This run uses the IHP SG13G2 PDK with a modified .lib file. The gates' delay, capacitance and power values were changed, so the results differ from those of the original IHP SG13G2. The other PDK files (.lef, .gds, wire RC) are unchanged.

`src/rtl/block_allocator.sv`:
```
// block_allocator: next-fit allocator of fixed-size blocks kept in an external
// single-port RAM. Each block's first word carries an allocated flag in its MSB.
// Block 0 is reserved and never handed out.
module block_allocator #(
  parameter int unsigned ADDR_WIDTH  = 10,
  parameter int unsigned DATA_WIDTH  = 32,
  parameter int unsigned BLOCK_WORDS = 32
) (
  input  logic                  clock,
  input  logic                  reset,
  input  logic                  alloc_req,
  input  logic                  free_req,
  input  logic [ADDR_WIDTH-1:0] free_address,
  output logic                  busy,
  output logic                  done,
  output logic                  addr_found,
  output logic [ADDR_WIDTH-1:0] out_address,
  output logic                  full,
  output logic                  error,
  output logic [ADDR_WIDTH-1:0] ram_address,
  output logic [DATA_WIDTH-1:0] ram_data,
  output logic                  ram_wren,
  input  logic [DATA_WIDTH-1:0] ram_q
);

  localparam int unsigned NUM_BLOCKS = (2 ** ADDR_WIDTH) / BLOCK_WORDS;
  // Scan counter only has to reach NUM_BLOCKS-2 (index of the last usable header)
  localparam int unsigned CNT_W      = (NUM_BLOCKS > 2) ? $clog2(NUM_BLOCKS - 1) : 1;

  localparam logic [ADDR_WIDTH-1:0] STRIDE     = ADDR_WIDTH'(BLOCK_WORDS);
  localparam logic [ADDR_WIDTH-1:0] LAST_BASE  = ADDR_WIDTH'((NUM_BLOCKS - 1) * BLOCK_WORDS);
  localparam logic [ADDR_WIDTH-1:0] ALIGN_MASK = ADDR_WIDTH'(BLOCK_WORDS - 1);
  localparam logic [CNT_W-1:0]      LAST_CNT   = CNT_W'(NUM_BLOCKS - 2);
  localparam logic [DATA_WIDTH-1:0] CLAIM_WORD = {1'b1, {(DATA_WIDTH - 1){1'b0}}};

  typedef enum logic [2:0] {
    S_IDLE,
    S_READ,
    S_CHECK,
    S_CLAIM,
    S_FREE_WR,
    S_DONE
  } state_e;

  state_e                state_q, state_d;
  logic [ADDR_WIDTH-1:0] ptr_q, ptr_d;
  logic [CNT_W-1:0]      cnt_q, cnt_d;
  logic                  busy_q, busy_d;
  logic                  done_q, done_d;
  logic                  addr_found_q, addr_found_d;
  logic [ADDR_WIDTH-1:0] out_address_q, out_address_d;
  logic                  full_q, full_d;
  logic                  error_q, error_d;
  logic [ADDR_WIDTH-1:0] ram_address_q, ram_address_d;
  logic [DATA_WIDTH-1:0] ram_data_q, ram_data_d;
  logic                  ram_wren_q, ram_wren_d;

  logic                  free_bad_c;
  logic [ADDR_WIDTH-1:0] ptr_next_c;

  // Successor block base, wrapping from the last block back to block 1
  always_comb begin
    ptr_next_c = (ptr_q == LAST_BASE) ? STRIDE : ptr_q + STRIDE;
  end

  // A release address is rejected if it is block 0, misaligned or past the last block
  always_comb begin
    free_bad_c = (free_address == '0) ||
                 ((free_address & ALIGN_MASK) != '0) ||
                 (free_address > LAST_BASE);
  end

  // Next-state and next-output logic; outputs are computed for the state being entered
  always_comb begin
    state_d       = state_q;
    ptr_d         = ptr_q;
    cnt_d         = cnt_q;
    addr_found_d  = addr_found_q;
    out_address_d = out_address_q;
    full_d        = full_q;
    error_d       = error_q;
    ram_address_d = ram_address_q;

    unique case (state_q)
      S_IDLE: begin
        if (free_req) begin
          addr_found_d = 1'b0;
          full_d       = 1'b0;
          if (free_bad_c) begin
            error_d = 1'b1;
            state_d = S_DONE;
          end else begin
            error_d       = 1'b0;
            ram_address_d = free_address;
            state_d       = S_FREE_WR;
          end
        end else if (alloc_req) begin
          addr_found_d  = 1'b0;
          full_d        = 1'b0;
          error_d       = 1'b0;
          ram_address_d = ptr_q;
          cnt_d         = '0;
          state_d       = S_READ;
        end
      end

      S_READ: begin
        state_d = S_CHECK;
      end

      S_CHECK: begin
        if (!ram_q[DATA_WIDTH-1]) begin
          state_d = S_CLAIM;
        end else begin
          // Advancing on every rejection returns ptr to its start after a full lap
          ptr_d = ptr_next_c;
          if (cnt_q == LAST_CNT) begin
            full_d  = 1'b1;
            state_d = S_DONE;
          end else begin
            cnt_d         = cnt_q + CNT_W'(1);
            ram_address_d = ptr_next_c;
            state_d       = S_READ;
          end
        end
      end

      S_CLAIM: begin
        addr_found_d  = 1'b1;
        out_address_d = ptr_q;
        ptr_d         = ptr_next_c;
        state_d       = S_DONE;
      end

      S_FREE_WR: begin
        state_d = S_DONE;
      end

      S_DONE: begin
        state_d = S_IDLE;
      end

      default: begin
        state_d = S_IDLE;
      end
    endcase

    busy_d     = (state_d != S_IDLE);
    done_d     = (state_d == S_DONE);
    ram_wren_d = (state_d == S_CLAIM) || (state_d == S_FREE_WR);
    ram_data_d = (state_d == S_CLAIM) ? CLAIM_WORD : '0;
  end

  // State, scan pointer and registered outputs; reset aborts any in-flight request
  always_ff @(posedge clock or posedge reset) begin
    if (reset) begin
      state_q       <= S_IDLE;
      ptr_q         <= STRIDE;
      cnt_q         <= '0;
      busy_q        <= 1'b0;
      done_q        <= 1'b0;
      addr_found_q  <= 1'b0;
      out_address_q <= '0;
      full_q        <= 1'b0;
      error_q       <= 1'b0;
      ram_address_q <= '0;
      ram_data_q    <= '0;
      ram_wren_q    <= 1'b0;
    end else begin
      state_q       <= state_d;
      ptr_q         <= ptr_d;
      cnt_q         <= cnt_d;
      busy_q        <= busy_d;
      done_q        <= done_d;
      addr_found_q  <= addr_found_d;
      out_address_q <= out_address_d;
      full_q        <= full_d;
      error_q       <= error_d;
      ram_address_q <= ram_address_d;
      ram_data_q    <= ram_data_d;
      ram_wren_q    <= ram_wren_d;
    end
  end

  assign busy        = busy_q;
  assign done        = done_q;
  assign addr_found  = addr_found_q;
  assign out_address = out_address_q;
  assign full        = full_q;
  assign error       = error_q;
  assign ram_address = ram_address_q;
  assign ram_data    = ram_data_q;
  assign ram_wren    = ram_wren_q;

endmodule

```
`config.mk`:
```
export PLATFORM = ihp-sg13g2
export DESIGN_NAME = block_allocator
export DESIGN_NICKNAME = d
export VERILOG_FILES = /design/src/rtl/block_allocator.sv
export SDC_FILE = /design/constraint.sdc
export NUM_CORES = 1
export LEC_CHECK = 0
export BUFFER_PORTS_ARGS = -buffer_cell sg13g2_buf_1
export CAP_MARGIN = 20
export CORE_ASPECT_RATIO = 1.1
export CORE_MARGIN = 20
export CORE_UTILIZATION = 33
export CTS_CLUSTER_SIZE = 5
export DETAILED_ROUTE_END_ITERATION = 10
export LIB_FILES = /design/modified/sg13g2_stdcell_typ_1p20V_25C.lib
export PLACE_DENSITY_LB_ADDON = 0.2
export REMOVE_ABC_BUFFERS = 1
export SYNTH_ARGS = -nofsm -noshare
export SYNTH_HDL_FRONTEND = slang
export SYNTH_SLANG_ARGS = --single-unit
```
`constraint.sdc`:
```
create_clock -name clock -period 1.75 [get_ports clock]
set_clock_uncertainty 0.15 [all_clocks]
set_input_delay 0 -clock clock [delete_from_list [all_inputs] [get_ports clock]]
set_output_delay 0 -clock clock [all_outputs]
set_load 0.02 [all_outputs]
```
`ihp-sg13g2_excerpts/config.mk`:
```
# From ihp-sg13g2/config.mk (excerpt)
# The design's config.mk overrides what is set with ?=.
export DONT_USE_CELLS += \
sg13g2_lgcp_1 \
sg13g2_sighold \
sg13g2_slgcp_1 \
sg13g2_dfrbp_2
export IO_PLACER_V ?= Metal2
export IO_PLACER_H ?= Metal3
export MIN_ROUTING_LAYER    ?= Metal2
export MAX_ROUTING_LAYER    ?= Metal5
```
`ihp-sg13g2_excerpts/tech.lef`:
```
# From ihp-sg13g2/lef/sg13g2_tech.lef (excerpt)
LAYER Metal1
  TYPE ROUTING ;
  DIRECTION HORIZONTAL ;
  PITCH 0.42 ;
  WIDTH 0.16 ;
END Metal1
LAYER Metal2
  TYPE ROUTING ;
  DIRECTION VERTICAL ;
  PITCH 0.48 ;
  WIDTH 0.20 ;
END Metal2
LAYER Metal3
  TYPE ROUTING ;
  DIRECTION HORIZONTAL ;
  PITCH 0.42 ;
  WIDTH 0.20 ;
END Metal3
LAYER Metal4
  TYPE ROUTING ;
  DIRECTION VERTICAL ;
  PITCH 0.48 ;
  WIDTH 0.20 ;
END Metal4
LAYER Metal5
  TYPE ROUTING ;
  DIRECTION HORIZONTAL ;
  PITCH 0.42 ;
  WIDTH 0.20 ;
END Metal5
# From ihp-sg13g2/lef/sg13g2_stdcell.lef (excerpt)
SITE CoreSite
  CLASS CORE ;
  SIZE 0.48 BY 3.78 ;
END CoreSite
```
`ihp-sg13g2_excerpts/setRC.tcl`:
```
# From ihp-sg13g2/setRC.tcl (excerpt)
# Resistance in kohm and capacitance in pF, per um of wire. Final timing uses extracted values instead.
set_layer_rc -layer Metal2 -resistance 2.53519E-03 -capacitance 1.69121E-04
set_layer_rc -layer Metal3 -resistance 1.54329E-03 -capacitance 1.82832E-04
set_layer_rc -layer Metal4 -resistance 6.31424E-04 -capacitance 1.66454E-04
set_layer_rc -layer Metal5 -resistance 6.84051E-04 -capacitance 8.57431E-05
set_wire_rc -signal -resistance 2.07259E-03 -capacitance 1.73072E-04
set_wire_rc -clock -resistance 2.48603E-03 -capacitance 1.44812E-04
```
`ihp-sg13g2_excerpts/modified/cells.lib`:
```
/* Modified .lib (not the original IHP SG13G2 values) */
/* An excerpt, not the whole library; the values are the modified ones that the flow read. It holds,
   for a selection of cell families, the type with the most total area after synthesis of run 1.
   Some cells of the worst setup path after layout of run 1 are included. Some of that path's arcs
   have their delay table, with only the index points near the path's slews and loads. The other
   tables are samples, cut to their first index points. Everything else is left out. */
/* /design/modified/sg13g2_stdcell_typ_1p20V_25C.lib (modified) */
library (sg13g2_stdcell_typ_1p20V_25C) {
  delay_model : table_lookup;
  capacitive_load_unit (1,pf);
  leakage_power_unit : "1pW";
  time_unit : "1ns";
  voltage_unit : "1V";
  nom_voltage : 1.2;
  power_lut_template (POWER_7x7ds1) {
    variable_1 : input_transition_time;
    variable_2 : total_output_net_capacitance;
  }
  lu_table_template (TIMING_DELAY_7x7ds1) {
    variable_1 : input_net_transition;
    variable_2 : total_output_net_capacitance;
  }
  power_lut_template (passive_POWER_7x1ds1) {
    variable_1 : input_transition_time;
  }
  cell (sg13g2_a221oi_1) {
    area : 14.5152;
    cell_leakage_power : 164.17;
    pin (Y) {
      direction : "output";
      function : "!((A1*A2)+(B1*B2)+C1)";
      max_capacitance : 0.3;
      timing () {
        related_pin : "A1";
        timing_sense : negative_unate;
        timing_type : combinational;
        cell_rise (TIMING_DELAY_7x7ds1) {
          index_1 ("0.0186, 0.0966, 0.174");
          index_2 ("0.001, 0.0234");
          values ( \
            "0.12708, 0.365746", \
            "0.160813, 0.401982", \
            "0.184225, 0.429296" \
          );
        }
      }
    }
    pin (A1) {
      direction : "input";
      capacitance : 0.0034412;
    }
    pin (A2) {
      direction : "input";
      capacitance : 0.00348287;
    }
    pin (B1) {
      direction : "input";
      capacitance : 0.00339245;
    }
    pin (B2) {
      direction : "input";
      capacitance : 0.00350388;
    }
    pin (C1) {
      direction : "input";
      capacitance : 0.00331284;
    }
  }
  cell (sg13g2_and2_1) {
    area : 9.072;
    cell_leakage_power : 81.1899;
    pin (X) {
      direction : "output";
      function : "(A*B)";
      max_capacitance : 0.3;
      timing () {
        related_pin : "A";
        timing_sense : positive_unate;
        timing_type : combinational;
        cell_rise (TIMING_DELAY_7x7ds1) {
          index_1 ("0.0186, 0.0966");
          index_2 ("0.001, 0.0234");
          values ( \
            "0.0841978, 0.171554", \
            "0.125079, 0.213671" \
          );
        }
      }
    }
    pin (A) {
      direction : "input";
      capacitance : 0.00249171;
    }
    pin (B) {
      direction : "input";
      capacitance : 0.0024854;
    }
  }
  cell (sg13g2_buf_1) {
    area : 7.2576;
    cell_leakage_power : 84.9441;
    pin (X) {
      direction : "output";
      function : "A";
      max_capacitance : 0.3;
      timing () {
        related_pin : "A";
        timing_sense : positive_unate;
        timing_type : combinational;
        cell_fall (TIMING_DELAY_7x7ds1) {
          index_1 ("0.0186, 0.0966, 0.174");
          index_2 ("0.001, 0.0234");
          values ( \
            "0.0832633, 0.170468", \
            "0.13506, 0.224575", \
            "0.166565, 0.258273" \
          );
        }
      }
      internal_power () {
        related_pin : "A";
        rise_power (POWER_7x7ds1) {
          index_1 ("0.0186, 0.0966");
          index_2 ("0.001, 0.0234, 0.039");
          values ( \
            "0.00422867, 0.00453207, 0.00452428", \
            "0.00402786, 0.00427654, 0.00433337" \
          );
        }
      }
    }
    pin (A) {
      direction : "input";
      capacitance : 0.00205968;
    }
  }
  cell (sg13g2_buf_2) {
    area : 9.072;
    pin (X) {
      direction : "output";
      function : "A";
      max_capacitance : 0.6;
      timing () {
        related_pin : "A";
        timing_sense : positive_unate;
        timing_type : combinational;
        cell_rise (TIMING_DELAY_7x7ds1) {
          index_1 ("0.0186, 0.0966, 0.174");
          index_2 ("0.001, 0.0468");
          values ( \
            "0.0885879, 0.199399", \
            "0.147743, 0.260262", \
            "0.186018, 0.300878" \
          );
        }
      }
    }
    pin (A) {
      direction : "input";
      capacitance : 0.00238353;
    }
  }
  cell (sg13g2_dfrbpq_1) {
    area : 48.9888;
    cell_leakage_power : 490.095;
    pin (Q) {
      direction : "output";
      function : "IQ";
      max_capacitance : 0.3;
      timing () {
        related_pin : "CLK";
        timing_sense : non_unate;
        timing_type : rising_edge;
        cell_rise (TIMING_DELAY_7x7ds1) {
          index_1 ("0.0186, 0.0966, 0.174");
          index_2 ("0.001, 0.0234");
          values ( \
            "0.134428, 0.190538", \
            "0.166739, 0.223344", \
            "0.188815, 0.245315" \
          );
        }
      }
    }
    pin (CLK) {
      direction : "input";
      capacitance : 0.00238192;
      internal_power () {
        rise_power (passive_POWER_7x1ds1) {
          index_1 ("0.0186, 0.0966");
          values ( \
            "0.0121515, 0.0117266" \
          );
        }
      }
    }
    pin (D) {
      direction : "input";
      capacitance : 0.00122087;
    }
    pin (RESET_B) {
      direction : "input";
      capacitance : 0.00437453;
    }
    ff (IQ,IQN) {
      clear : "RESET_B'";
      clocked_on : "CLK";
      next_state : "D";
    }
  }
  cell (sg13g2_dlygate4sd3_1) {
    area : 16.3296;
    pin (X) {
      direction : "output";
      function : "A";
      max_capacitance : 0.3;
      timing () {
        related_pin : "A";
        timing_sense : positive_unate;
        timing_type : combinational;
        cell_fall (TIMING_DELAY_7x7ds1) {
          index_1 ("0.0186, 0.0966");
          index_2 ("0.001, 0.0234");
          values ( \
            "0.567109, 0.690542", \
            "0.635279, 0.758673" \
          );
        }
      }
    }
    pin (A) {
      direction : "input";
      capacitance : 0.00136659;
    }
  }
  cell (sg13g2_inv_1) {
    area : 5.4432;
    cell_leakage_power : 32.1316;
    pin (Y) {
      direction : "output";
      function : "!(A)";
      max_capacitance : 0.3;
      timing () {
        related_pin : "A";
        timing_sense : negative_unate;
        timing_type : combinational;
        cell_rise (TIMING_DELAY_7x7ds1) {
          index_1 ("0.0186, 0.0966, 0.174");
          index_2 ("0.001, 0.0234");
          values ( \
            "0.0273511, 0.112913", \
            "0.0529784, 0.169414", \
            "0.0657809, 0.21417" \
          );
        }
      }
    }
    pin (A) {
      direction : "input";
      capacitance : 0.00349829;
    }
  }
  cell (sg13g2_mux2_1) {
    area : 18.144;
    cell_leakage_power : 172.437;
    pin (X) {
      direction : "output";
      function : "(!S*A0)+(S*A1)";
      max_capacitance : 0.3;
      timing () {
        related_pin : "A0";
        timing_sense : positive_unate;
        timing_type : combinational;
        cell_rise (TIMING_DELAY_7x7ds1) {
          index_1 ("0.0186, 0.0966");
          index_2 ("0.001, 0.0234");
          values ( \
            "0.0824283, 0.156109", \
            "0.119481, 0.193509" \
          );
        }
      }
    }
    pin (A0) {
      direction : "input";
      capacitance : 0.00241908;
    }
    pin (A1) {
      direction : "input";
      capacitance : 0.00250961;
    }
    pin (S) {
      direction : "input";
      capacitance : 0.00439377;
    }
  }
  cell (sg13g2_nand2_1) {
    area : 7.2576;
    cell_leakage_power : 86.1203;
    pin (Y) {
      direction : "output";
      function : "!(A*B)";
      max_capacitance : 0.3;
      timing () {
        related_pin : "A";
        timing_sense : negative_unate;
        timing_type : combinational;
        cell_rise (TIMING_DELAY_7x7ds1) {
          index_1 ("0.0186, 0.0966");
          index_2 ("0.001, 0.0234, 0.039");
          values ( \
            "0.029079, 0.111181, 0.166523", \
            "0.0559432, 0.165777, 0.223092" \
          );
        }
      }
    }
    pin (A) {
      direction : "input";
      capacitance : 0.00282821;
    }
    pin (B) {
      direction : "input";
      capacitance : 0.00291856;
    }
  }
  cell (sg13g2_nor2_1) {
    area : 7.2576;
    cell_leakage_power : 68.8265;
    pin (Y) {
      direction : "output";
      function : "!(A+B)";
      max_capacitance : 0.3;
    }
    pin (A) {
      direction : "input";
      capacitance : 0.0040441;
    }
    pin (B) {
      direction : "input";
      capacitance : 0.00388235;
    }
  }
  cell (sg13g2_nor3_2) {
    area : 16.3296;
    pin (Y) {
      direction : "output";
      function : "!(A+B+C)";
      max_capacitance : 0.6;
      timing () {
        related_pin : "B";
        timing_sense : negative_unate;
        timing_type : combinational;
        cell_rise (TIMING_DELAY_7x7ds1) {
          index_1 ("0.0186, 0.0966");
          index_2 ("0.001, 0.0468, 0.078");
          values ( \
            "0.0614626, 0.255925, 0.386313", \
            "0.0847814, 0.283564, 0.414466" \
          );
        }
      }
    }
    pin (A) {
      direction : "input";
      capacitance : 0.00766039;
    }
    pin (B) {
      direction : "input";
      capacitance : 0.00764989;
    }
    pin (C) {
      direction : "input";
      capacitance : 0.00741056;
    }
  }
  cell (sg13g2_o21ai_1) {
    area : 9.072;
    cell_leakage_power : 117.775;
    pin (Y) {
      direction : "output";
      function : "!((A1+A2)*B1)";
      max_capacitance : 0.3;
      timing () {
        related_pin : "A1";
        timing_sense : negative_unate;
        timing_type : combinational;
        cell_fall (TIMING_DELAY_7x7ds1) {
          index_1 ("0.0186, 0.0966");
          index_2 ("0.001, 0.0234");
          values ( \
            "0.0505135, 0.154109", \
            "0.0798013, 0.192445" \
          );
        }
      }
      internal_power () {
        related_pin : "B1";
        rise_power (POWER_7x7ds1) {
          index_1 ("0.0186, 0.0966, 0.174");
          index_2 ("0.001, 0.0234");
          values ( \
            "0.001519, 0.00197964", \
            "0.00138144, 0.00176794", \
            "0.00151444, 0.00163819" \
          );
        }
      }
    }
    pin (A1) {
      direction : "input";
      capacitance : 0.00401214;
    }
    pin (A2) {
      direction : "input";
      capacitance : 0.00397531;
    }
    pin (B1) {
      direction : "input";
      capacitance : 0.00381946;
    }
  }
  cell (sg13g2_or4_1) {
    area : 14.5152;
    cell_leakage_power : 67.0189;
    pin (X) {
      direction : "output";
      function : "(A+B+C+D)";
      max_capacitance : 0.3;
      timing () {
        related_pin : "D";
        timing_sense : positive_unate;
        timing_type : combinational;
        cell_fall (TIMING_DELAY_7x7ds1) {
          index_1 ("0.0186, 0.0966");
          index_2 ("0.001, 0.0234");
          values ( \
            "0.146346, 0.236537", \
            "0.173239, 0.263798" \
          );
        }
      }
    }
    pin (A) {
      direction : "input";
      capacitance : 0.00258785;
    }
    pin (B) {
      direction : "input";
      capacitance : 0.00249715;
    }
    pin (C) {
      direction : "input";
      capacitance : 0.00246439;
    }
    pin (D) {
      direction : "input";
      capacitance : 0.00238229;
    }
  }
  cell (sg13g2_tielo) {
    area : 7.2576;
    cell_leakage_power : 44.543;
    pin (L_LO) {
      direction : "output";
      function : "0";
    }
  }
  cell (sg13g2_xnor2_1) {
    area : 14.5152;
    cell_leakage_power : 122.703;
    pin (Y) {
      direction : "output";
      function : "!(A^B)";
      max_capacitance : 0.3;
      timing () {
        related_pin : "A";
        timing_sense : non_unate;
        timing_type : combinational;
        cell_rise (TIMING_DELAY_7x7ds1) {
          index_1 ("0.0186, 0.0966, 0.174");
          index_2 ("0.001, 0.0234, 0.039");
          values ( \
            "0.0549401, 0.188279, 0.27911", \
            "0.0827572, 0.220769, 0.311968", \
            "0.100038, 0.248831, 0.340817" \
          );
        }
      }
    }
    pin (A) {
      direction : "input";
      capacitance : 0.00736454;
    }
    pin (B) {
      direction : "input";
      capacitance : 0.00666569;
    }
  }
}
```
Results with the modified .lib:
# == Word level (Yosys, flattened, before mapping) ==
# Index checks and enable logic that the tools add are counted.
# word_totals
reg_bits,76
latch_bits,0
ramBits,0
rom_bits,0
inputBits,46
output_inout_bits,58
word_cells,78
n_memories,0
# op_classes
addsub,2
mul,0
div,0
n_lt_le_gt_ge,1
n_eq_ne,16
n_shift,0
muxes,29
n_bitwise,0
n_reduce_logical,18
# op_table
cell,n
two-way mux 10 bit,7
case mux 10 bit (2 select lines),2
two-way mux 32 bit,1
two-way mux 5 bit,4
two-way mux 3 bit,4
case mux 3 bit (4 select lines),1
"adder 10 x 6 -> 10 bit, second input constant",1
"equality test 10 bit, second input constant",1
"greater-than comparator 10 bit, second input constant",1
zero test 10 bit,1
"!= test 2 bit, second input constant",5
case mux 5 bit (2 select lines),1
AND reduction 5 bit,2
nonzero test 10 bit,1
"equality test 3 x 2 -> 1 bit, second input constant",3
"equality test 3 bit, second input constant",3
nonzero test 2 bit,4
two-way mux 1 bit,7
"!= test 3 bit, second input constant",2
AND reduction 2 bit,3
"adder 5 x 1 -> 5 bit, second input constant",1
"equality test 5 bit, second input constant",1
case mux 1 bit (2 select lines),2
AND reduction 4 bit,1
other kinds (5),7

# == Longest topological paths before layout ==
# Gate-level depths: netlist of run 1.
# depth
ltp_word,8
ltp_mapped,7

# == Least setup slack after synthesis of run 1 ==
# OpenSTA, ideal clock, no wires.
# synth_timing
path_type,reg2reg
startpoint,register cnt_q[3]
endpoint,"register ram_address_q[7], in the netlist ram_address[7]"
setup_time_ns,0.106
arrival_time_ns,1.192
path_slack_ns,0.302
stages_incl_launch_ff,7
n_path_buf,2
synth_period_minus_slack_ns,1.448
path_cell_list,dfrbpq_1 nand4_1 or2_1 buf_1 a221oi_1 buf_4 mux2_1
# synth_via
elab_chain_len,3
# synth_lines
item,line_no,source
"start, declared",47,"logic [CNT_W-1:0] cnt_q, cnt_d;"
"start signal, assigned",172,cnt_q <= cnt_d;
equality test 5 bit,117,if (cnt_q == LAST_CNT) begin
!= test 2 bit (no source line),-,
AND reduction 5 bit (no source line),-,
"end signal, assigned",179,ram_address_q <= ram_address_d;
"end, declared",54,"logic [ADDR_WIDTH-1:0] ram_address_q, ram_address_d;"
# No other way between the ends.
# A chain may end at the register's enable or synchronous reset.

# == Worst setup path after layout of run 1 ==
# layout_timing
startpoint,input port free_address[2]
endpoint,"register error_q, in the netlist error"
# layout_via
elab_chain_len,5
# layout_lines
item,line_no,source
"start, declared",13,"input logic [ADDR_WIDTH-1:0] free_address,"
branches (longest 2 deep; another with greater-than comparator 10 bit),-,
logical OR 1 bit (*),69,((free_address & ALIGN_MASK) != '0) ||
two-way mux 1 bit (*),89,if (free_bad_c) begin
two-way mux 1 bit (*),86,if (free_req) begin
"end signal, assigned",178,error_q <= error_d;
"end, declared",53,"logic error_q, error_d;"
# Every way passes the cells marked *.

# == Use of the excerpt's cells after synthesis of run 1 ==
# synth_cell_usage
lib_cell,n,area_um2
dfrbpq_1,35,1714.6
buf_1,38,275.8
o21ai_1,21,190.5
mux2_1,7,127.0
nor2_1,13,94.3
nand2_1,12,87.1
inv_1,15,81.6
and2_1,8,72.6
a221oi_1,4,58.1
xnor2_1,4,58.1
or4_1,2,29.0
tielo,1,7.3
types not in the excerpt (18),44,464.3
all cells,204,3260.3

# == Slew, load and delay along the final worst setup path of run 1 ==
# Extracted parasitics: loads include the wires, and delays are computed at the effective capacitance, not at the whole load.
# layout_launch
path_type,in2reg
input_arrival_ns,0.0000
# layout_arcs
lib_cell,arc,edges,wire_delay_in_ns,input_slew_ns,fanout,output_load_pF,cell_delay_ns
dlygate4sd3_1,A->X,fall->fall,0.0000,0.0001,1,0.0047,0.5714
buf_1,A->X,fall->fall,0.0000,0.0658,1,0.0027,0.1213
or4_1,D->X,fall->fall,0.0000,0.0324,2,0.0144,0.2051
nor3_2,B->Y,fall->rise,0.0002,0.0820,2,0.0088,0.1142
buf_2,A->X,rise->rise,0.0001,0.0935,2,0.0087,0.1643
o21ai_1,A1->Y,rise->fall,0.0001,0.0507,1,0.0028,0.0712
dlygate4sd3_1,A->X,fall->fall,0.0000,0.0432,1,0.0022,0.5951
# layout_path_end
arrival_time_ns,1.8431
t_required_ns,1.8784
path_slack_ns,0.0353

Results with the modified .lib:
==> results of run 1 <==
## synth_stat cells (all sizes together)
library cell / number
a21o: 2
a21oi: 5
a221oi: 4
a22oi: 4
and2: 8
buf: 41
dfrbpq: 35
inv: 16
mux2: 7
nand2: 13
nand2b: 4
nand3: 5
nand3b: 2
nand4: 2
nor2: 14
nor2b: 2
nor3: 7
nor4: 2
o21ai: 21
or2: 2
or4: 2
tielo: 1
xnor2: 4
xor2: 1
## timing repair
item | in CTS | in global routing
setup buffers | 0 | 1
resized for setup | 0 | 2
hold buffers | 10 | 1
setup endpoints to repair | 0 | 1
endpoints found under the hold margin | 17 | 1
## metrics by stage
stage	hold slack [ps]	total power, mW	setup slack (ps)
2_1_floorplan	-82.4	2.22	194
3_3_place_gp	99.2	2.45	185
3_5_place_dp	101	2.46	206
4_1_cts	-30.7	2.83	27.9
5_1_grt	-1.33	2.96	12.0
6_report	18.2	2.80	35.3
## cell usage in the layout, fill, tap and decap left out, types with 5 or more instances in the layout
cell and n:
dfrbpq_1 35, nand2_1 12, inv_1 15, tielo 36
nor2_1 13, nand3_1 5, o21ai_1 21, dlygate4sd3_1 11
buf_2 6, mux2_1 7, buf_4 9, a21oi_1 5
buf_1 49, nor3_1 6, and2_1 8
## how the worst max path moves through the flow
| stage | slack [ps] | depth (start not counted) | to |
|---|---|---|---|
| after floorplan | 190 | 5 | ram_address[5]$_DFFE_PP0P_ |
| after global routing | 10 | 8 | error$_DFFE_PP0P_ |
| after detailed placement | 210 | 6 | ram_address[4]$_DFFE_PP0P_ |
| final | 40 | 7 | error$_DFFE_PP0P_ |
| after CTS | 30 | 8 | error$_DFFE_PP0P_ |
| after global placement | 180 | 6 | ram_address[4]$_DFFE_PP0P_ |
## area by class of cell
cell class                 count  share of cell area, %
clock buffer                  14                   4.47
inverter                      16                   2.26
multi-input combinational    111                   28.7
sequential                    35                   43.5
tie                           36                   6.64
timing repair buffer          62                   14.4
## flip-flops by register name, summed over array words and instances (netlist names)
signal,cells
addr_found,1
busy,1
cnt_q,5
done,1
error,1
full,1
out_address,5
ptr_q,5
ram_address,10
ram_data,1
ram_wren,1
state_q,3
## report_power, final
| part | total [mW] | internal [mW] | switching (mW) |
|---|---|---|---|
| sequential | 1.72 | 1.59 | 0.129 |
| combinational | 0.729 | 0.249 | 0.479 |
| clock | 0.353 | 0.178 | 0.175 |
## worst max-delay path, delay by kind of cell
family | cells | cell delay [ps]
buf+inv | 4 | 1450
simple gates | 2 | 320
compound gates | 1 | 70
## cells by family (layout without fill, tap and decap cells)
group / after synthesis / after routing / share of synthesized area, %
simple gates: 63 / 63 / 17.1
other cells: 1 / 36 / 0.223
mux: 7 / 7 / 3.90
buf+inv: 57 / 92 / 12.8
compound gates: 36 / 36 / 11.1
flops: 35 / 35 / 52.6
xor+xnor: 5 / 5 / 2.23
## metal layers
| layer | up-vias | global-route usage (%) | wire length [microns] |
|---|---|---|---|
| Metal5 | - | 0 | 0 |
| Metal4 | 0 | 0 | 100 |
| Metal3 | 15 | 8.50 | 3350 |
| Metal2 | 610 | 11.0 | 3170 |
| Metal1 | 779 | - | - |
==> metrics.txt, run 1 <==
status=completed; startpoint types=input port; fin util=42.4%; root buffer cell=buf_4; Worst VDD drop=4.86 mV; area share of the largest cell type after synthesis=52.6%; Layout Cells excl Fill=274; Post-Syn Instances=204; die width=135 microns; vias=1404; top cells by area, synth=dfrbpq_1, buf_1, o21ai_1; first-pass GRT wire length=9910 microns; clk sink count=35; CP Capture Type=flip-flop; placed cell count=248; DRT antenna net count=0; Hold Path Class=input port to flip-flop; Fillers=589; r2r startpoint=state_q[1]$_DFF_PP0_; period utilization=98.0%; Final setup viols=0; Worst Hold End=state_q[0]$_DFF_PP0_; Reg2Reg Setup Slack=130 ps; largest stage delay on the critical path=600 ps; H-tree depth reported by CTS=3; Max Cap Violations=0; Static Leak=273 nW; Rel. slew slack=87.1%; Worst Path Required=1880 ps; total track usage=4.82%; chip height=144 microns; pins over their fanout limit=0; site row count=26; Unique masters post-synth=30; Final TNS setup=0 ps; hold path cells=5; Storage cell area=0.00171 sq mm; Syn. warnings=1; Peak Freq=583 MHz; final period demand of the worst path=1710 ps; Nets=317; Synth Cell Area=0.00326 sq mm; port buffer count=36; clock slew at reported path FFs=70 ps; Core ar.=0.00929 sq mm; Tap Count=0; TritonCTS Buffers=9; Clock Tree Buf Depth=2; Seq/Total Area, Yosys=52.6%; crit path max fanout=2; Worst EP arrival=1840 ps; final slew viol count=0; post-route cell area=0.00394 sq mm; share of post-route cells with drive strength above 1=7.66%; Skew-Pair Late Insertion Delay=380 ps; worst-path cell chain=dlygate4sd3_1 > buf_1 > or4_1 > nor3_2 > buf_2 > o21ai_1 > dlygate4sd3_1; final-report hold violation count=0; HPWL reported at the end of detailed placement=5170 microns; dpl cell area=0.00357 sq mm; GRT overflow=0; # diodes=0; FF-to-FF path depth=5; Area growth syn-to-layout=20.8%; Slew @ Worst Pin=324 ps; Synth area leader=dfrbpq_1; cell mode on critical path=dlygate4sd3_1; Final Routed Wirelength=6620 microns; Placer Congestion=0.532; Vias/cell=5.12; number of global-route vias before repair=1535; number of top-level pins=104; reg-to-reg endpoint=error$_DFFE_PP0P_; hold_sp=free_address[1]; starting density of the core=35.1%; CP Class=input port to flip-flop; RSZ-0062 raised after global routing=no; routed len/inst=24.1 microns; area of the multi-input gates=0.00113 sq mm; die area=0.0194 sq mm; Slowest cell on crit path=dlygate4sd3_1; post-synthesis average cell area=16.0 sq um; power per cell area=712 mW/mm^2; drc violations=0; CP startpoint=free_address[2]; Initial DRT Pass Iterations=4; synthesized flop and latch total=35; DR iter-0 viols=74; largest net degree at the start of global routing=9; initial antenna violation count=0; TritonCTS clock tree=built
(Power assumes the default switching activity.)
==> run 2: changes to the inputs <==
Settings changed: ABC_AREA set to 1.
Results with the modified .lib:
==> metrics.txt, run 2 <==
Metal4 WL=241 microns (+140%); Area growth syn-to-layout=20.6%; reg-to-reg endpoint=ram_address[7]$_DFFE_PP0P_; largest stage delay on the critical path=580 ps (-20 ps); Static Leak=292 nW (+7.0%); initial antenna violation count=0 (unchanged); synthesized flop and latch total=35 (unchanged); port buffer count=36 (unchanged); Seq/Total Area, Yosys=50.3% (-2.3 points); power per cell area=734 mW/mm^2 (+3.0%); number of global-route vias before repair=1679 (+9.4%); largest net degree at the start of global routing=9 (unchanged); RSZ-0062 raised after global routing=no; status=completed; Worst VDD drop=3.56 mV (-27%); top cells by area, synth=dfrbpq_1, buf_1, nor2_1; Clock Tree Buf Depth=2 (unchanged); number of top-level pins=104 (unchanged); starting density of the core=34.6% (-0.48 points); period utilization=89.5% (-8.5 points); root buffer cell=buf_4; DRT antenna net count=0 (unchanged); Top Metal Used=Metal4; TritonCTS Buffers=9 (unchanged); top-count cell post-synth=buf_1; Final Routed Wirelength=6590 microns (-0.44%); # diodes=0 (unchanged); total track usage=4.80% (-0.021 points); Initial DRT Pass Iterations=7 (+3); routed len/inst=21.3 microns (-12%); most frequent cells in the layout=buf_1, tielo, dfrbpq_1, nor2_1, inv_1; HPWL reported at the end of detailed placement=5270 microns (+2.0%); H-tree depth reported by CTS=3 (unchanged); Final TNS setup=0 ps (unchanged); hold path cells=7 (+2); Metal2 wire length=3280 microns (+3.6%); final slew viol count=0 (unchanged); Slowest cell on crit path=dlygate4sd3_1; Core ar.=0.00985 sq mm (+6.0%); chip height=147 microns (+1.6%); Max Cap Violations=0 (unchanged); first-pass GRT wire length=10400 microns (+5.4%); Peak Freq=638 MHz (+9.5%); final period demand of the worst path=1570 ps (-149 ps); drc violations=0 (unchanged); Tap Count=0 (unchanged); area share of the largest cell type after synthesis=50.3% (-2.3 points); Reg2Reg Setup Slack=190 ps (+60 ps); Hold Path Class=input port to flip-flop; TritonCTS clock tree=built; number of flip-flops in the largest register=10 (unchanged); Placer Congestion=0.540 (+1.5%); Syn. warnings=1 (unchanged); site row count=27 (+3.8%); Slew @ Worst Pin=283 ps (-41.0 ps); Final setup viols=0 (unchanged); WL Metal3=3060 microns (-8.5%); most common cell after layout, fill and taps aside=buf_1; FF-to-FF path depth=8 (+3); Worst Path Required=1870 ps (about the same); Skew-Pair Late Insertion Delay=370 ps (about the same); pins over their fanout limit=0 (unchanged); fin util=41.7% (-0.65 points); Top FF cell, synth=dfrbpq_1; die area=0.0201 sq mm (+3.2%); post-synthesis average cell area=14.4 sq um (-9.7%); WHS=78.9 ps (+60.8 ps); GRT overflow=0 (unchanged); Post-synth top cells=buf_1, dfrbpq_1, nor2_1, inv_1, a21oi_1; share of post-route cells with drive strength above 1=8.74% (+1.1 points); Rel. slew slack=88.7% (+1.6 points); Vias/cell=4.96 (-3.2%); hold_sp=free_req; CP Class=input port to flip-flop; worst-path cell chain=dlygate4sd3_1 > buf_1 > nor2_1 > nand2_1 > nor2_1 > nor2b_1 > nor3_2 > buf_1 > o21ai_1; Worst Hold End=ram_address[9]$_DFFE_PP0P_; Synth Cell Area=0.00341 sq mm (+4.5%); Worst EP arrival=1680 ps (-160 ps); clock slew at reported path FFs=70 ps (about the same); Post-Syn Instances=236 (+16%); CP Capture Type=flip-flop; Tot Pwr=3.01 mW (+7.5%); final-report hold violation count=0 (unchanged); Nets=352 (+11%); die width=137 microns (+1.6%); Synth area leader=dfrbpq_1; vias=1532 (+9.1%); startpoint types=input port; DR iter-0 viols=67 (-9.5%); clk sink count=35 (unchanged); Unique masters post-synth=22 (-27%); crit path max fanout=8 (+6); r2r startpoint=state_q[2]$_DFF_PP0_
## run 2: area by class of cell
class,instances,area (sq um)
fill,634,5740
multi-input combinational,135,1200
sequential,35,1710
tie,36,261
timing repair buffer,65,610
inverter,24,142
clock buffer,14,176
## run 2: how the worst max path moves through the flow
stage                               from                    endpoint  slack (ps)
CTS                 state_q[2]$_DFF_PP0_  ram_address[7]$_DFFE_PP0P_         160
finish                   free_address[4]  ram_address[7]$_DFFE_PP0P_         180
floorplan           state_q[0]$_DFF_PP0_  ram_address[9]$_DFFE_PP0P_         150
global placement    state_q[2]$_DFF_PP0_  ram_address[7]$_DFFE_PP0P_         180
global route        state_q[1]$_DFF_PP0_        ptr_q[9]$_DFFE_PP0P_          20
detailed placement  state_q[2]$_DFF_PP0_  ram_address[7]$_DFFE_PP0P_         180
## run 2: kinds of logic after synthesis
group,synth area share (%)
DFF,50.3
xor gates and xnor gates,2.13
AOI/OAI and AO/OA,8.79
other,0.213
buffers and inverters,14.1
and+or+nand+nor,23.4
muxes,1.06
## run 2: per-layer routing
| metal | vias up | track usage (%) |
|---|---|---|
| Metal5 | - | 0 |
| Metal4 | 0 | 0 |
| Metal3 | 22 | 7.46 |
| Metal2 | 669 | 12.4 |
| Metal1 | 841 | - |
## run 2: per-stage QoR
step / cells / cell area [sq um] / setup slack, ps
global placement: 282 / 3720 / 179
CTS: 309 / 4110 / 162
finish: 309 / 4110 / 184
detailed placement: 282 / 3720 / 180
floorplan: 230 / 3320 / 145
global route: 309 / 4110 / 23.6
## run 2: worst max-delay path, delay by kind of cell
kind                   cells  cell delay, ps
buffers and inverters      3            1040
AND/OR/NAND/NOR            5             560
AO/OA/AOI/OAI              1              90
## run 2: power breakdown
| part | internal [mW] | total [mW] | switching, mW |
|---|---|---|---|
| sequential | 1.59 | 1.70 | 0.111 |
| clock | 0.178 | 0.350 | 0.172 |
| combinational | 0.315 | 0.960 | 0.645 |
## run 2: what timing repair did
action,4_1_cts,5_1_grt
setup buffers,0,0
setup endpoints to repair,0,0
resized for setup,0,0
hold buffers,13,0
hold endpoints to repair,18,0
==> run 3: changes to the inputs <==
==> constraint.sdc (replaced) <==
create_clock -name clock -period 1.75 [get_ports clock]
set_clock_uncertainty 0.15 [all_clocks]
set_input_delay 0.175 -clock clock [delete_from_list [all_inputs] [get_ports clock]]
set_output_delay 0.175 -clock clock [all_outputs]
set_load 0.02 [all_outputs]
Results with the modified .lib:
==> metrics.txt, run 3 (synthesized netlist as in run 2, its figures left out) <==
pins over their fanout limit=0 (unchanged); CP Capture Type=flip-flop; most frequent cells in the layout=buf_1, tielo, dfrbpq_1, nor2_1, inv_1; TritonCTS clock tree=built; HPWL reported at the end of detailed placement=5190 microns (-1.5%); crit path max fanout=8 (unchanged); H-tree depth reported by CTS=3 (unchanged); Core ar.=0.00985 sq mm (unchanged); placed cell count=283 (+0.35%); status=completed; first-pass GRT wire length=10000 microns (-4.1%); Max Cap Violations=0 (unchanged); routed len/inst=21.2 microns (-0.40%); Vias/cell=4.84 (-2.4%); starting density of the core=34.6% (unchanged); period utilization=92.0% (+2.5 points); DR iter-0 viols=56 (-16%); port buffer count=36 (unchanged); chip height=147 microns (unchanged); Worst VDD drop=4.53 mV (+27%); Initial DRT Pass Iterations=3 (-4); final slew viol count=0 (unchanged); Layout Cells excl Fill=302 (-2.3%); DRT antenna net count=0 (unchanged); # diodes=0 (unchanged); share of post-route cells with drive strength above 1=10.3% (+1.5 points); Clock Tree Buf Depth=2 (unchanged); Final setup viols=0 (unchanged); site row count=27 (unchanged); total track usage=4.62% (-0.18 points); root buffer cell=buf_4; Worst Path Required=1880 ps (about the same); Hold Path Class=input port to flip-flop; die width=137 microns (unchanged); Rel. slew slack=87.7% (-1.0 points); initial antenna violation count=0 (unchanged); clk sink count=35 (unchanged); die area=0.0201 sq mm (unchanged); vias=1461 (-4.6%); TritonCTS Buffers=9 (unchanged); Skew-Pair Late Insertion Delay=380 ps (about the same); number of top-level pins=104 (unchanged); Nets=345 (-2.0%); CP Class=input port to flip-flop; GRT overflow=0 (unchanged); power per cell area=766 mW/mm^2 (+4.3%); Slew @ Worst Pin=309 ps (+25.7 ps); Final Routed Wirelength=6410 microns (-2.7%); largest net degree at the start of global routing=9 (unchanged); final-report hold violation count=0 (unchanged); drc violations=0 (unchanged); Area growth syn-to-layout=16.1%; Peak Freq=621 MHz (-2.7%); number of flip-flops in the largest register=10 (unchanged); final period demand of the worst path=1610 ps (+44.2 ps); most common cell after layout, fill and taps aside=buf_1; Final TNS setup=0 ps (unchanged); number of global-route vias before repair=1567 (-6.7%); startpoint types=input port; Worst EP arrival=1740 ps (+60 ps); Static Leak=294 nW (+0.42%); Tap Count=0 (unchanged); clock slew at reported path FFs=60 ps (about the same); RSZ-0062 raised after global routing=no; Placer Congestion=0.534 (-1.0%)
-- run 3: changes by cell type in the layout (fill, tap and decap cells not counted) --
cell | previous run | this run
dlygate4sd3_1 | 13 | 1
buf_2 | 7 | 11
buf_1 | 49 | 50
-- run 3: where the power goes --
| part | total [mW] | switching [mW] | internal, mW |
|---|---|---|---|
| clock | 0.354 | 0.175 | 0.178 |
| combinational | 0.970 | 0.646 | 0.324 |
| sequential | 1.70 | 0.112 | 1.59 |
| total | 3.03 | 0.934 | 2.09 |
-- run 3: per-layer routing --
| layer | global-route usage (%) | up-vias | routed length (microns) |
|---|---|---|---|
| Metal1 | - | 826 | - |
| Metal2 | 11.4 | 629 | 3350 |
| Metal3 | 7.60 | 6 | 3020 |
| Metal4 | 0 | 0 | 49 |
| Metal5 | 0 | - | 0 |
-- run 3: stage by stage --
stage	util [%]	hold slack [ps]	worst slack (ps)	total power, mW	area, sq um
after detailed placement	37.9	83.2	181	2.68	3730
after CTS	39.8	46.0	38.8	3.04	3920
after global routing	40.2	59.5	41.6	3.23	3960
after floorplan	-	74.1	145	2.41	3320
final	40.2	61.7	140	3.03	3960
after global placement	37.9	82.1	182	2.68	3730
-- run 3: worst paths after layout --
kind	start	end	slack (ps)	depth (start not counted)
min in group asynchronous	reset	ptr_q[5]$_DFFE_PP1P_	80	2
max reg2reg	state_q[2]$_DFF_PP0_	ptr_q[6]$_DFFE_PP0P_	180	8
min	free_address[8]	ram_address[8]$_DFFE_PP0P_	60	5
min reg2reg	ram_address[0]$_DFFE_PP0P_	ram_address[0]$_DFFE_PP0P_	90	1
max in group asynchronous	reset	state_q[1]$_DFF_PP0_	860	4
max	ram_q[31]	ram_address[7]$_DFFE_PP0P_	140	7
-- run 3: cell type report --
type | count | area [sq um]
clock buffer | 14 | 176
sequential | 35 | 1710
fill | 666 | 5890
inverter | 24 | 142
timing repair buffer | 58 | 457
multi-input combinational | 135 | 1200
tie | 36 | 261
-- run 3: worst max-delay path: stages --
cell           delay, ps
dlygate4sd3_1        550
buf_1                160
nand2b_2             200
nand2_1              120
nor3_2               200
buf_2                260
o21ai_1               80
-- run 3: what timing repair did --
action,4_1_cts,5_1_grt
endpoints found under the hold margin,2,0
setup endpoints to repair,0,7
gates resized for setup,0,2
hold buffers,1,0
setup buffers,0,4
